<file path="config.mk">
export PLATFORM = ihp-sg13g2
export DESIGN_NAME = offset_addr_arbiter
export DESIGN_NICKNAME = d
export VERILOG_FILES = /design/src/rtl/offset_addr_arbiter.sv
export SDC_FILE = /design/constraint.sdc
export NUM_CORES = 1
export LEC_CHECK = 0
export BUFFER_PORTS_ARGS = -buffer_cell sg13g2_buf_2
export CORE_UTILIZATION = 56
export CTS_CLUSTER_DIAMETER = 100
export DETAILED_ROUTE_END_ITERATION = 7
export GPL_TIMING_DRIVEN = 0
export PLACE_DENSITY_LB_ADDON = 0.2
export SYNTH_ARGS = -nofsm -noshare
export SYNTH_HDL_FRONTEND = slang
export SYNTH_SLANG_ARGS = --single-unit
</file>
<file path="constraint.sdc">
create_clock -name clk -period 2.5 [get_ports clk]
set_input_delay 0.25 -clock clk [delete_from_list [all_inputs] [get_ports clk]]
set_output_delay 0.25 -clock clk [all_outputs]
set_load 0.005 [all_outputs]
</file>
<file path="src/rtl/offset_addr_arbiter.sv">
// Two-requester round-robin arbiter feeding a one-deep result register.
// The result is base plus the sign-extended offset, with a signed-overflow flag.
module offset_addr_arbiter #(
  parameter int unsigned OFF_W = 19
) (
  input  logic             clk,
  input  logic             rst,
  input  logic             req0_valid,
  input  logic [31:0]      req0_base,
  input  logic [OFF_W-1:0] req0_off,
  output logic             req0_ready,
  input  logic             req1_valid,
  input  logic [31:0]      req1_base,
  input  logic [OFF_W-1:0] req1_off,
  output logic             req1_ready,
  output logic             out_valid,
  output logic [31:0]      out_addr,
  output logic             out_id,
  output logic             out_ovf,
  input  logic             out_ready
);

  logic             prio_q;
  logic             out_valid_q;
  logic [31:0]      out_addr_q;
  logic             out_id_q;
  logic             out_ovf_q;

  logic             slot_free;
  logic             grant0;
  logic             grant1;
  logic [31:0]      sel_base;
  logic [OFF_W-1:0] sel_off;
  logic [31:0]      sext_off;
  logic [31:0]      sum;
  logic             ovf;

  assign slot_free = !out_valid_q || out_ready;

  // prio names the requester that wins when both are valid
  always_comb begin
    grant0 = 1'b0;
    grant1 = 1'b0;
    if (!rst && slot_free) begin
      if (req0_valid && (!req1_valid || !prio_q)) begin
        grant0 = 1'b1;
      end else if (req1_valid) begin
        grant1 = 1'b1;
      end
    end
  end

  assign sel_base = grant1 ? req1_base : req0_base;
  assign sel_off  = grant1 ? req1_off  : req0_off;
  assign sext_off = {{(32 - OFF_W){sel_off[OFF_W-1]}}, sel_off};
  assign sum      = sel_base + sext_off;
  // Overflow only possible when both operands share a sign and the sum flips it
  assign ovf      = (sel_base[31] == sext_off[31]) && (sum[31] != sel_base[31]);

  always_ff @(posedge clk) begin
    if (rst) begin
      prio_q      <= 1'b0;
      out_valid_q <= 1'b0;
      out_addr_q  <= 32'd0;
      out_id_q    <= 1'b0;
      out_ovf_q   <= 1'b0;
    end else if (grant0 || grant1) begin
      prio_q      <= grant0;
      out_valid_q <= 1'b1;
      out_addr_q  <= sum;
      out_id_q    <= grant1;
      out_ovf_q   <= ovf;
    end else if (out_ready) begin
      out_valid_q <= 1'b0;
    end
  end

  assign req0_ready = grant0;
  assign req1_ready = grant1;
  assign out_valid  = out_valid_q;
  assign out_addr   = out_addr_q;
  assign out_id     = out_id_q;
  assign out_ovf    = out_ovf_q;

endmodule

</file>
==> results of run 1 <==
cell usage after synthesis, drive strengths merged:
cell,n,area share [%]
and2,28,3.2
and4,2,0.39
or2,17,2.0
mux2,29,6.7
xnor2,39,7.2
o21ai,63,7.2
nor2b,5,0.57
buf,44,5.6
nand2,46,4.2
nor2,81,7.4
xor2,27,5.0
nand4,8,1.1
dfrbpq,36,22
inv,11,1.1
or4,1,0.18
nor4,6,0.96
a21oi,56,6.5
nand2b,7,0.80
a21o,12,1.9
a22oi,11,1.5
tiehi,1,0.092
a221oi,12,2.2
nor3,44,5.2
nand3b,6,0.96
nand3,28,3.2
and3,12,1.9
or3,3,0.48
kinds of logic (layout without fill, tap and decap cells):
logic type	Yosys count	count (layout)
and+or+nand+nor	294	294
AOI/OAI and AO/OA	154	154
xor gates and xnor gates	66	66
buffers and inverters	55	247
DFF	36	36
muxes	29	29
other	1	36
repair_timing:
item | in CTS | in global routing
pin swaps | 4 | 16
setup buffers | 7 | 12
resized for setup | 23 | 18
endpoints found under the setup margin | 36 | 28
state kept, by name, indices dropped and copies added (netlist names):
| register | cells |
|---|---|
| out_ovf | 1 |
| out_addr | 32 |
| prio_q | 1 |
| out_id | 1 |
| out_valid | 1 |
area by class of cell:
type,count,area share [%]
Clock buffer,9,1.30
Timing Repair Buffer,179,16.9
Clock inverter,4,0.216
Sequential cell,36,17.5
Multi-Input combinational cell,543,56.0
Inverter,11,0.902
Tie cell,36,2.60
Buffer,44,4.56
per-layer routing:
| metal | global-route usage (%) | vias up | wire length (µm) | share of wire (%) |
|---|---|---|---|---|
| Metal5 | 0 | - | 32 | 0.14 |
| Metal4 | 0.543 | 6 | 1830 | 8.2 |
| Metal3 | 18.2 | 322 | 9180 | 41 |
| Metal2 | 32.9 | 2429 | 11200 | 50 |
| Metal1 | - | 2670 | - | - |
worst reg2reg max path: cells and delay by family (launching register included):
family	cells	stage delay [ns]
buffers and inverters	7	0.71
AND/OR/NAND/NOR	5	0.68
AO/OA/AOI/OAI	4	0.46
flip-flops	1	0.20
multiplexers	1	0.19
where the power goes:
part / switching (mW) / internal (mW)
clock: 0.143 / 0.137
combinational: 0.353 / 0.302
sequential: 0.0203 / 0.848
total: 0.516 / 1.29
worst min path at each step:
| stage | endpoint | slack [ns] |
|---|---|---|
| after floorplan | out_addr[10]$_SDFFE_PP0P_ | 0.27 |
| after global placement | out_addr[15]$_SDFFE_PP0P_ | 0.28 |
| after detailed placement | out_addr[17]$_SDFFE_PP0P_ | 0.28 |
| after CTS | out_addr[31]$_SDFFE_PP0P_ | 0.22 |
| after global routing | out_addr[31]$_SDFFE_PP0P_ | 0.21 |
| final | out_addr[31]$_SDFFE_PP0P_ | 0.23 |
metrics by stage:
stage / area [µm²] / setup TNS (ns) / util (%) / total power, mW
CTS: 9850 / 0 / 71.2 / 1.78
global route: 10100 / -0.0146 / 72.7 / 1.90
floorplan: 8160 / 0 / - / 1.25
finish: 10100 / 0 / 72.7 / 1.80
global placement: 9370 / -1.67 / 67.7 / 1.45
detailed placement: 9560 / -27.64 / 69.1 / 1.49
==> out/metrics.cfg, run 1 <==
[critical_path]
cp-startpoint = prio_q$_SDFFE_PP0P_
slowest_stage = dfrbpq_2
path_buf_inv = 7
reg2regPathDepth = 17
critPathMaxStageDelay_ns = 0.20
critical_path_required_ns = 2.59
endpoint_kind = flop
worstSetupPathType = flop to flop
r2r-start = prio_q$_SDFFE_PP0P_
start_kind = flop
cp_cell_sequence = nand2b_1 -> nand4_1 -> buf_2 -> buf_2 -> buf_4 -> buf_8 -> buf_8 -> buf_4 -> o21ai_1 -> nand4_1 -> buf_1 -> nor4_2 -> o21ai_1 -> and3_1 -> o21ai_1 -> mux2_1 -> o21ai_1
worstPathArrival_ns = 2.46
crit_family = buffers and inverters
cp.depth = 17
path_common_cell = o21ai_1
reg2reg_slack_ns = 0.13
cp-endpoint = out_addr[30]$_SDFFE_PP0P_
critPathMaxFanout = 8
r2r-end = out_addr[30]$_SDFFE_PP0P_

[cells_and_area]
fillers = 719
multi_input_area_um2 = 5630
regArea_um2 = 1770
drive_above_1_share_pct = 21.9
antenna_cells = 0
fin_nets = 967
layout_commonest_cell = buf_2
stdcell_count = 862
area_growth_pct = 27.3
final_cell_mix = 148 x buf_2, 81 x nor2_1, 63 x o21ai_1, 57 x buf_1, 54 x a21oi_1

[route]
postRouteAntennaNets = 0
via_per_inst = 6.30
wirelength_mm = 22.3
vias = 5427
drtIter0Drc = 588
wl_per_cell_um = 25.8
drc = 1
drt_first_pass_iters = 8

[floorplanning]
tapCellCount = 0
die_x_um = 154
die_h_um = 154
ios = 144
die-area_um2 = 23700
start_util_pct = 57.1
coreArea_um2 = 13800
rows = 31

[power_and_ir_drop]
power_leakage_nw = 291
p_per_area_nw_per_um2 = 179
ir_drop_mv = 4.32

[placement]
dp_cells = 830
pre_cts_ws_ns = -1.36
portBuffers = 134
gp_congestion = 0.550
hpwl_mm = 18.4

[timing]
hold_viol = 0
fin_crit_sh_pct = 94.8
worst_slack_ns = 0.130
setup_viol = 0
finClkSkew_ns = 0.00983
relSlewSlack_pct = 88.2
worst_slew_pin_slew_ns = 0.297
final-max-slew-violation-count = 0
fmax_ghz = 0.422
drv_fanout = 0
hold_slack_ns = 0.232
finalCriticalPeriod_ns = 2.37

[grt]
track_usage_pct = 12.5
grt_pass1_wl_mm = 34.0
antenna_found_initial = 0
grt_pass1_vias = 5096
grt_start_max_net_pins = 9
grt_remaining_overflow = 0

[logic_synthesis]
mappedNetlistArea_um2 = 7900
yosys.area_share.simple_pct = 32.7
syn_inst = 635
yosysSeqAreaShare_pct = 22.3
synth_compound_area_share_pct = 19.4
synth-seq-cells = 36
synth_xor_area_share_pct = 12.1
syn_area_per_cell_um2 = 12.4
synth_warnings = 1
synth_cell_type_count = 38
synth_comb_area_leader = simple AND/OR/NAND/NOR gates
muxShareOfSynthArea_pct = 6.66

[clocking]
htree_num_levels = 3
clockBufferDepth = 2
clk_latency_ns = 0.22
cts.hold.buffers_added = 0
cts_tree = built
path_clk_slew_ns = 0.04
cts_buffers = 9
cts-root-buf = buf_4
cts_sinks = 36

[flow_run]
cap_violations = 0

[run_status]
status = finished with violations
violations = DRC

[worst_hold_path]
hold_path.class = primary input to flop
hp-start = rst
min_path_cells = 4

Note: power is estimated with default switching activity, not from simulation.
==> run 2, diff against run 1 <==
- CORE_UTILIZATION: 56 -> 55
- PLACE_DENSITY: not set -> 0.94
- PLACE_DENSITY_LB_ADDON: 0.2 -> not set
==> out/metrics.cfg, run 2 (synthesis gave the netlist of run 1 again) <==
[clocking]
cts_tree = built
clockBufferDepth = 2  ; unchanged
clk_latency_ns = 0.22  ; about the same
path_clk_slew_ns = 0.04  ; about the same
htree_num_levels = 3  ; unchanged
cts_sinks = 36  ; unchanged
cts_buffers = 9  ; unchanged
cts-root-buf = buf_4
cts.hold.buffers_added = 0  ; unchanged

[route]
drtIter0Drc = 448  ; -24%
wl_metal3_mm = 9.42  ; +2.6%
wl_per_cell_um = 27.1  ; +5.0%
wl_metal2_mm = 11.3  ; +1.1%
highest_layer = Metal5
via_per_inst = 6.50  ; +3.2%
drt_first_pass_iters = 5  ; -3
drc = 0  ; -1
vias = 5626  ; +3.7%
postRouteAntennaNets = 0  ; unchanged
wl_metal4_mm = 2.64  ; +44%
wirelength_mm = 23.5  ; +5.5%

[cells_and_area]
final_cell_mix = 144 x buf_2, 81 x nor2_1, 65 x buf_1, 63 x o21ai_1, 53 x a21oi_1
fin_nets = 971  ; +0.41%
antenna_cells = 0  ; unchanged
area_growth_pct = 28.2
fin_util_pct = 72.4  ; -0.34 points
fillers = 682  ; -5.1%
layout_commonest_cell = buf_2
drive_above_1_share_pct = 21.8  ; -0.10 points
largest_reg_flops = 32  ; unchanged
design_area_um2 = 10100  ; +0.74%

[grt]
track_usage_pct = 12.8  ; +0.34 points
grt_pass1_vias = 5306  ; +4.1%
grt_start_max_net_pins = 9  ; unchanged
antenna_found_initial = 0  ; unchanged
grt_remaining_overflow = 0  ; unchanged
grt_pass1_wl_mm = 35.3  ; +3.9%

[worst_hold_path]
hp-start = rst
hold_path.class = primary input to flop
min_path_cells = 4  ; unchanged
worstHoldEndpoint = out_addr[31]$_SDFFE_PP0P_

[timing]
finalCriticalPeriod_ns = 2.37  ; -0.000335 ns
hold_viol = 0  ; unchanged
finClkSkew_ns = 0.00415  ; -0.00568 ns
relSlewSlack_pct = 88.8  ; +0.68 points
fin_crit_sh_pct = 94.8  ; about the same
worst_slew_pin_slew_ns = 0.280  ; -0.0170 ns
setup_viol = 0  ; unchanged
worst_slack_ns = 0.130  ; +0.000335 ns
final-max-slew-violation-count = 0  ; unchanged
fmax_ghz = 0.422  ; about the same
drv_fanout = 0  ; unchanged

[floorplanning]
rows = 31  ; unchanged
die_x_um = 155  ; +0.70%
ios = 144  ; unchanged
die_h_um = 155  ; +0.70%
die-area_um2 = 24000  ; +1.4%
start_util_pct = 56.4  ; -0.69 points
coreArea_um2 = 14000  ; +1.2%
tapCellCount = 0  ; unchanged

[critical_path]
r2r-end = out_addr[30]$_SDFFE_PP0P_
reg2reg_slack_ns = 0.13  ; about the same
cp-startpoint = prio_q$_SDFFE_PP0P_
endpoint_kind = flop
start_kind = flop
worstPathArrival_ns = 2.45  ; about the same
path_common_cell = buf_8
reg2regPathDepth = 20  ; +3
worstSetupPathType = flop to flop
critPathMaxStageDelay_ns = 0.19  ; about the same
critPathMaxFanout = 8  ; unchanged
cp_cell_sequence = nand2b_1 -> nand4_1 -> buf_4 -> inv_4 -> buf_8 -> buf_8 -> buf_8 -> buf_8 -> nor3_2 -> nor3_2 -> a21o_2 -> or2_1 -> o21ai_1 -> buf_8 -> buf_8 -> nand4_1 -> buf_2 -> o21ai_1 -> a221oi_1 -> o21ai_1
critical_path_required_ns = 2.58  ; about the same
slowest_stage = dfrbpq_2
r2r-start = prio_q$_SDFFE_PP0P_

[power_and_ir_drop]
p_per_area_nw_per_um2 = 180  ; +0.27%
ir_drop_mv = 3.37  ; -22%
power_leakage_nw = 307  ; +5.6%

[placement]
gp_congestion = 0.583  ; +6.0%
placed_area_um2 = 9560  ; unchanged
portBuffers = 134  ; unchanged
hpwl_mm = 19.3  ; +4.7%
pre_cts_ws_ns = -1.38  ; -0.0184 ns

[run_status]
status = finished, final reports clean

[flow_run]
cap_violations = 0  ; unchanged

[run 2: cell count changes in the layout (fill, tap and decap cells not counted), sizes merged]
| cell | previous run | this run |
|---|---|---|
| buf | 232 | 236 |
[run 2: repair_timing]
| action | 4_1_cts | 5_1_grt |
|---|---|---|
| endpoints found under the setup margin | 34 | 24 |
| resized for setup | 32 | 14 |
| setup buffers | 13 | 14 |
| pin swaps | 4 | 17 |
[run 2: per-layer routing]
metal / up-vias / global-route usage (%)
Metal5: - / 0
Metal2: 2514 / 33.7
Metal1: 2673 / -
Metal3: 430 / 18.0
Metal4: 9 / 1.47
[run 2: worst max-delay path, delay by kind of cell, from the launching register on]
kind	cells	cell delay (ns)
AOI/OAI and AO/OA	5	0.66
and+or+nand+nor	6	0.55
buffers and inverters	9	0.82
DFF	1	0.19
[run 2: area by class of cell]
| cell class | instances | area, µm² | share of cell area (%) |
|---|---|---|---|
| clock buffer | 9 | 131 | 1.29 |
| buffer | 43 | 445 | 4.39 |
| inverter | 11 | 94.3 | 0.931 |
| sequential | 36 | 1770 | 17.4 |
| tie | 36 | 261 | 2.58 |
| multi-input combinational | 543 | 5650 | 55.7 |
| timing repair buffer | 184 | 1770 | 17.4 |
| clock inverter | 4 | 21.8 | 0.215 |
[run 2: worst max-delay path by stage]
stage	end	slack (ns)	depth (start not counted)
final	out_addr[30]$_SDFFE_PP0P_	0.13	20
after global routing	out_addr[30]$_SDFFE_PP0P_	-0.007	20
after CTS	out_addr[27]$_SDFFE_PP0P_	0.004	22
after detailed placement	out_addr[6]$_SDFFE_PP0P_	-1.38	20
after global placement	out_addr[6]$_SDFFE_PP0P_	-0.15	14
after floorplan	out_addr[30]$_SDFFE_PP0P_	0.50	15
[run 2: stage by stage]
| step | hold WS [ns] | instances | power (mW) | setup TNS, ns |
|---|---|---|---|---|
| 3_5_place_dp | 0.286 | 830 | 1.49 | -26.57 |
| 6_report | 0.232 | 866 | 1.82 | 0 |
| 4_1_cts | 0.219 | 856 | 1.78 | 0 |
| 5_1_grt | 0.222 | 866 | 1.91 | -0.0108 |
| 3_3_place_gp | 0.276 | 804 | 1.45 | -0.739 |
| 2_1_floorplan | 0.274 | 670 | 1.25 | 0 |
[run 2: where the power goes]
group	switching (mW)	internal (mW)
clock network	0.139	0.137
logic	0.371	0.307
registers	0.0190	0.849
